File: config.mk
export PLATFORM = asap7
export DESIGN_NAME = kbd_ps2_rx
export DESIGN_NICKNAME = d
export VERILOG_FILES = /design/src/rtl/kbd_ps2_rx.sv
export SDC_FILE = /design/constraint.sdc
export NUM_CORES = 1
export LEC_CHECK = 0
export BUFFER_PORTS_ARGS = -buffer_cell BUFx2_ASAP7_75t_R
export CORE_ASPECT_RATIO = 0.5
export CORE_UTILIZATION = 56
export CORNER = WC
export CTS_BUF_LIST = BUFx16f_ASAP7_75t_R
export DETAILED_ROUTE_END_ITERATION = 8
export PLACE_DENSITY = 0.88
export SYNTH_ARGS = -nofsm -noshare
export SYNTH_HDL_FRONTEND = slang
export SYNTH_SLANG_ARGS = --single-unit
File: constraint.sdc
# times in ps, capacitances in fF
create_clock -name clk -period 477 [get_ports clk]
set_input_delay 47.7 -clock clk [delete_from_list [all_inputs] [get_ports clk]]
set_output_delay 47.7 -clock clk [all_outputs]
set_load 1 [all_outputs]
File: src/rtl/kbd_ps2_rx.sv
// PS/2 device-to-host frame receiver with a first-word-fall-through scan-code FIFO.
// Frames are checked for odd parity and stop bit before they are queued for the core.
module kbd_ps2_rx #(
  parameter int DEPTH          = 8,
  parameter int TIMEOUT_CYCLES = 100000
) (
  input  logic       clk,
  input  logic       rst,
  input  logic       ps2_clk,
  input  logic       ps2_data,
  input  logic       kbd_read_enable,
  output logic       kbd_ready,
  output logic [7:0] kbd_data,
  output logic       kbd_overflow,
  output logic       kbd_frame_err
);

  localparam int AW = $clog2(DEPTH);
  localparam int TW = $clog2(TIMEOUT_CYCLES + 1);
  localparam logic [TW-1:0] TMO_LAST = TW'(TIMEOUT_CYCLES - 1);

  typedef enum logic [1:0] {
    IDLE  = 2'd0,
    RECV  = 2'd1,
    CHECK = 2'd2
  } state_t;

  logic          clk_s1_q, clk_s2_q, clk_prev_q;
  logic          data_s1_q, data_s2_q;
  logic          fe_s;
  state_t        state_q, state_d;
  logic [3:0]    bitcnt_q, bitcnt_d;
  logic [9:0]    shift_q, shift_d;
  logic [TW-1:0] tmo_q, tmo_d;
  logic          frame_ok_s, push_s, frame_bad_s;
  logic          frame_err_q;

  logic [7:0]    mem_q [DEPTH];
  logic [AW:0]   wr_ptr_q, wr_ptr_d, rd_ptr_q, rd_ptr_d;
  logic          empty_s, full_s, pop_s, wr_en_s, ovf_set_s;
  logic          ovf_q, ovf_d;

  // Pin synchronisers; idle-high reset so a held-high line never looks like an edge
  always_ff @(posedge clk) begin
    if (!rst) begin
      clk_s1_q   <= 1'b1;
      clk_s2_q   <= 1'b1;
      clk_prev_q <= 1'b1;
      data_s1_q  <= 1'b1;
      data_s2_q  <= 1'b1;
    end else begin
      clk_s1_q   <= ps2_clk;
      clk_s2_q   <= clk_s1_q;
      clk_prev_q <= clk_s2_q;
      data_s1_q  <= ps2_data;
      data_s2_q  <= data_s1_q;
    end
  end

  assign fe_s = ~clk_s2_q & clk_prev_q;

  // FSM state register
  always_ff @(posedge clk) begin
    if (!rst) begin
      state_q <= IDLE;
    end else begin
      state_q <= state_d;
    end
  end

  // Receive datapath registers
  always_ff @(posedge clk) begin
    if (!rst) begin
      bitcnt_q <= 4'd0;
      shift_q  <= 10'd0;
      tmo_q    <= '0;
    end else begin
      bitcnt_q <= bitcnt_d;
      shift_q  <= shift_d;
      tmo_q    <= tmo_d;
    end
  end

  // FSM next state; an edge in RECV takes priority over an expiring timeout
  always_comb begin
    state_d  = state_q;
    bitcnt_d = bitcnt_q;
    shift_d  = shift_q;
    tmo_d    = tmo_q;
    case (state_q)
      IDLE: begin
        if (fe_s && !data_s2_q) begin
          state_d  = RECV;
          bitcnt_d = 4'd0;
          tmo_d    = '0;
        end else begin
          state_d = IDLE;
        end
      end
      RECV: begin
        if (fe_s) begin
          shift_d  = {data_s2_q, shift_q[9:1]};
          bitcnt_d = bitcnt_q + 4'd1;
          tmo_d    = '0;
          if (bitcnt_q == 4'd9) begin
            state_d = CHECK;
          end else begin
            state_d = RECV;
          end
        end else if (tmo_q == TMO_LAST) begin
          state_d = IDLE;
          tmo_d   = '0;
        end else begin
          tmo_d = tmo_q + TW'(1);
        end
      end
      CHECK: begin
        state_d = IDLE;
      end
      default: begin
        state_d = IDLE;
      end
    endcase
  end

  // FSM outputs: shift_q holds {stop, parity, data[7:0]} while in CHECK
  always_comb begin
    frame_ok_s  = ((^shift_q[7:0]) ^ shift_q[8]) & shift_q[9];
    push_s      = 1'b0;
    frame_bad_s = 1'b0;
    if (state_q == CHECK) begin
      push_s      = frame_ok_s;
      frame_bad_s = ~frame_ok_s;
    end else begin
      push_s      = 1'b0;
      frame_bad_s = 1'b0;
    end
  end

  assign empty_s   = (wr_ptr_q == rd_ptr_q);
  assign full_s    = (wr_ptr_q[AW] != rd_ptr_q[AW]) && (wr_ptr_q[AW-1:0] == rd_ptr_q[AW-1:0]);
  assign pop_s     = kbd_read_enable & ~empty_s;
  assign wr_en_s   = push_s & (~full_s | pop_s);
  assign ovf_set_s = push_s & full_s & ~pop_s;

  // FIFO pointer and sticky overflow next state; a new drop beats a clearing pop
  always_comb begin
    wr_ptr_d = wr_ptr_q;
    rd_ptr_d = rd_ptr_q;
    ovf_d    = ovf_q;
    if (wr_en_s) begin
      wr_ptr_d = wr_ptr_q + {{AW{1'b0}}, 1'b1};
    end else begin
      wr_ptr_d = wr_ptr_q;
    end
    if (pop_s) begin
      rd_ptr_d = rd_ptr_q + {{AW{1'b0}}, 1'b1};
    end else begin
      rd_ptr_d = rd_ptr_q;
    end
    if (ovf_set_s) begin
      ovf_d = 1'b1;
    end else if (pop_s) begin
      ovf_d = 1'b0;
    end else begin
      ovf_d = ovf_q;
    end
  end

  // FIFO control and flag registers
  always_ff @(posedge clk) begin
    if (!rst) begin
      wr_ptr_q    <= '0;
      rd_ptr_q    <= '0;
      ovf_q       <= 1'b0;
      frame_err_q <= 1'b0;
    end else begin
      wr_ptr_q    <= wr_ptr_d;
      rd_ptr_q    <= rd_ptr_d;
      ovf_q       <= ovf_d;
      frame_err_q <= frame_bad_s;
    end
  end

  // FIFO storage; contents need no reset because the pointers gate every read
  always_ff @(posedge clk) begin
    if (wr_en_s) begin
      mem_q[wr_ptr_q[AW-1:0]] <= shift_q[7:0];
    end
  end

  assign kbd_ready     = ~empty_s;
  assign kbd_data      = empty_s ? 8'd0 : mem_q[rd_ptr_q[AW-1:0]];
  assign kbd_overflow  = ovf_q;
  assign kbd_frame_err = frame_err_q;

endmodule

**After elaboration in Yosys (flattened, before gate mapping)**

Memories as Yosys holds them, arrays and structs flattened. A register that Yosys moved wholly into a read port is not among the register bits.
Cells that the tools add are included.

- Flip-flop bits (word level): 48
- Bits in latches: 0
- Memory bits (writable): 64
- ROM bits: 0
- Bits of input ports: 5
- Output and inout port bits: 11
- Word-level logic and storage cells: 72
- Memories kept: 1

- Add/sub/neg operators: 4
- Multipliers: 0
- Divide/modulo/power cells: 0
- $lt $le $gt $ge: 0
- Eq/ne operators: 10
- Shift operators: 0
- Muxes and demuxes: 20
- Bitwise logic cells: 13
- Reduce and logical (&&, ||, !) cells: 11

Memories:

| memory | depth | width | read ports | clocked after Yosys merged registers in | wr ports | RTL line | RTL |
|---|---|---|---|---|---|---|---|
| mem_q | 8 | 8 | 1 | 1 | 1 | 38 | `logic [7:0] mem_q [DEPTH];` |

Operators with widths:

| kind | number |
|---|---|
| $mux 17 | 3 |
| $pmux 17 s2 | 1 |
| $add 17x1->17 const B | 1 |
| $eq 17x17->1 const B | 1 |
| $add 4x1->4 const B | 3 |
| $mux 4 | 2 |
| $mux 8 | 1 |
| $pmux 4 s2 | 1 |
| $reduce_xor 8->1 | 1 |
| $and 1x1->1 | 6 |
| $mux 1 | 6 |
| $mux 2 | 3 |
| $mux 3 | 2 |
| $reduce_and 2->1 | 3 |
| $not 1->1 | 5 |
| $eq 4x4->1 | 1 |
| $eq 4x4->1 const B | 1 |
| $ne 2x2->1 const B | 2 |
| $pmux 2 s2 | 1 |
| $reduce_bool 2->1 | 2 |
| $eq 3x3->1 | 1 |
| $ne 3x3->1 const B | 1 |
| $reduce_and 3->1 | 1 |
| $eq 2x1->1 const B | 1 |
| 7 further kinds | 8 |

**Longest topological paths before layout**

- Depth in word-level cells: 7
- Mapped depth: 9
- Depth with buffers taken out: 6

**Worst setup path before layout**

Ideal clock, no wire load.

- Path type: register to register
- Start: register tmo_q[1]
- End: register tmo_q[14]
- Library setup time: 27.6 ps
- Data arrival time: 474.1 ps
- Data required time: 449.4 ps
- Setup slack: -24.8 ps
- Stages on the path, launching flop included: 8
- Buffers on the path: 1
- Clock period less this slack: 501.8 ps
- Path through: DFFHQNx1 OR5x1 OR4x1 OR4x1 BUFx6f OR3x1 XOR2x2 AND2x4

- Cells in the longest elaborated chain, start to end: 4
- Elaborated cells between the ends (all ways): 5
- Classes of those cells: add/sub (1); eq/ne (1); mux (3)

Ends and longest elaborated chain:

| element | RTL line | RTL |
|---|---|---|
| start: declaration | 34 | `logic [TW-1:0] tmo_q, tmo_d;` |
| start signal: assignment | 80 | `tmo_q <= tmo_d;` |
| $add 17x1->17 / $eq 17x17->1 (equally long branches) | 114, 110 |  |
| $mux 17 (*) | 110 | `end else if (tmo_q == TMO_LAST) begin` |
| $mux 17 (*) | 101 | `if (fe_s) begin` |
| $pmux 17 s2 (*) | 90 | `case (state_q)` |

Every way passes the cells marked *; elsewhere a longest branch is shown, timed or not.
A chain may end at the register's enable or synchronous reset.

==> metrics <==
crit path max fanout=17; routed wl M3=817 um; sequential fraction of the synthesis area=40.3%; via count=5744; Total Nets Final=653; Reg power frac=38.8%; Die X=19.2 um; Lkg Pwr=1300 nW; Final WS setup=-1.53 ps; Via density=7.94; die area=205 um^2; Num CTS Buffers=17; largest net degree at the start of global routing=70; H-tree levels=4; global route overflow=0; fin crit share=100%; num ports=16; M4 routed WL=167 um; Worst-path clk slew=16 ps; Cells after DPL=683; Synth Net Count=636; Worst Hold Slack=11.3 ps; first-pass GRT wire length=2530 um; CTS tree=built; WP data arrival=431 ps; setup violators final=3; Post-route DRC=0; Final ANT Viol Nets=0; post-route cell area=93.4 um^2; most common flop cell mapped by yosys=DFFHQNx1; clock power share=60.1%; cell internal pwr=0.000463 W; Worst slew margin=45.1%; Clock Skew=10.3 ps; Final GP Congestion=0.562; critical path launch point type=register; Synth async-reset ratio=0%; count of non-filler cells in the finished layout=723; RSZ-0062 raised after global routing=true; VDD IR max=0.00354 V; DP HPWL=1010 um; fraction of layout cells with a size suffix above 1=30.1%; ant diodes=0; Yosys Warn Count=1; pwr dens=6290 mW/mm^2; die height=10.6 um; DRT Pass-1 Iters=4; P_sw=0.000123 W; Mapped Cells=631; Yosys reg bits=115; CTS sink count=115; mapped cell area=83.3 um^2; outcome=complete, but fails checks; total negative slack=-2.85 ps; Starting Density=58.0%; clock buffer depth=2; top cell type's share of synthesized area=40.3%; DRT iter0 DRCs=189; synth top area cells=DFFHQNx1 40%, AOI21x1 9.1%, AND4x1 8.3%; FP Rows=31; Final Hold Vio Count=0; area delta synth->final=12.1%; core footprint=144 um^2; post-route minimum period=479 ps; CP required=429 ps; GRT Util Overall=9.66%; Crit Path Category=reg2out; Mean Syn Cell Area=0.132 um^2; dpl ws=2.08 ps; CTS Root Buffer Type=BUFx16f; Final Max Slew Viols=0; Worst-Skew Late Latency=84 ps; switching part of the total=21.0%; synth unique cells=31; Combinational Power Share=1.1%; Setup crit end kind=output pin; worst slew pin tran=176 ps; MaxCap Viol Count=0; Peak Freq=2.09 GHz; M2 Wirelength=559 um; Hold Path Class=in2reg; failing checks=negative setup slack; Placed Instance Area=84.5 um^2; post-DR wirelength/cell=2.17 um; I/O Buffers=15; WL final=1570 um; Synth area leader=DFFHQNx1; number of global-route vias before repair=5288
[flip-flops by register name, indices dropped and copies added, names as in the netlist, 2 cells and up, named ones only]
name      flops
shift_q      10
wr_ptr_q      4
bitcnt_q      4
mem_q        64
tmo_q        17
state_q       2
rd_ptr_q      4
[power groups by stage]
stage                     combinational (W)  sequential [W]  clock (W)
after floorplan                  0.00000534        0.000233          0
after CTS                        0.00000623        0.000228   0.000353
after detailed placement         0.00000616        0.000233          0
after global placement           0.00000610        0.000233          0
final                            0.00000650        0.000228   0.000353
after global routing             0.00000676        0.000227   0.000362
[cells in the mapped netlist (9+ instances only)]
library cell,n
INVx1,61
AND4x1,68
XOR2x2,14
OR3x1,34
OA211x2,44
DFFHQNx1,115
BUFx3,9
BUFx2,51
AND3x1,33
AOI21x1,65
NAND2x1,49
AND2x2,13
[routing by layer]
layer / share of wire (%) / vias to the layer above / GRT usage (%)
M1: - / 2242 / -
M5: 1.8 / 0 / 2.37
M3: 52 / 367 / 20.6
M7: 0 / - / 0
M4: 11 / 41 / 2.59
M2: 36 / 3094 / 21.1
M6: 0 / 0 / 0
[final cells by class]
class	count	area [um^2]
clock buffer	20	6.42
clock inverter	12	1.47
fill	570	50.4
inverter	61	2.67
multi-input combinational	391	42.2
sequential	115	33.6
tap	62	1.81
timing repair buffer	62	5.26
[cell usage in the layout (no fill, tap or decap), types with 2 or more instances in the layout]
cell          count
AND2x2           13
AND2x4            2
AND3x1           33
AND4x1           68
AND5x1            2
AO21x1            6
AO31x2            2
AOI21x1          65
BUFx16f          20
BUFx2            45
BUFx3             8
BUFx6f            8
CKINVDCx5p33      2
DFFHQNx1        114
INVx1            61
INVx2             3
INVx3             2
INVx5             5
NAND2x1          49
NOR2x1            6
OA211x2          44
OA21x2            6
OA31x2            2
OAI21x1           8
OR2x2             5
OR3x1            34
OR4x1             7
OR5x1             4
OR5x2             4
XNOR2x1           5
XNOR2x2           8
XOR2x2           14
[critical path, cell delays in order (launching register included)]
cell and delay [ps]:
DFFHQNx3 127, BUFx6f 52, OA211x2 55, OR3x1 47, AND3x1 29, BUFx2 31
[repair_timing]
| item | CTS | global route |
|---|---|---|
| setup endpoints to repair | 9 | 40 |
| gates resized for setup | 7 | 8 |
| pin swaps | 0 | 4 |
| hold buffers | 0 | 2 |
| cloned | 0 | 0 |
| hold endpoints to repair | 0 | 2 |
| setup buffers | 2 | 4 |
[cells by family after synthesis]
group,count (synthesis),share of synthesized area (%)
DFF,115,40.3
buffers and inverters,125,9.21
AOI/OAI and AO/OA,134,19.0
xor gates and xnor gates,27,5.29
and+or+nand+nor,230,26.3
[path summary, 6_finish.rpt]
check,startpoint,endpoint,slack (ps),depth (start not counted)
worst max register to register,wr_ptr_q[3],mem_q[3][2],8,6
worst min register to register,clk_s1_q,clk_s2_q,68,1
worst min-delay path,rst,clk_s2_q,11,2
worst max-delay path,register,kbd_data[7],-2,5
[through the flow]
stage	util, %	total power (W)
floorplan	-	0.000239
global placement	58.8	0.000239
detailed placement	58.8	0.000240
CTS	64.5	0.000587
global route	65.0	0.000596
finish	65.0	0.000587
No activity file was read; power rests on OpenSTA's default activity.
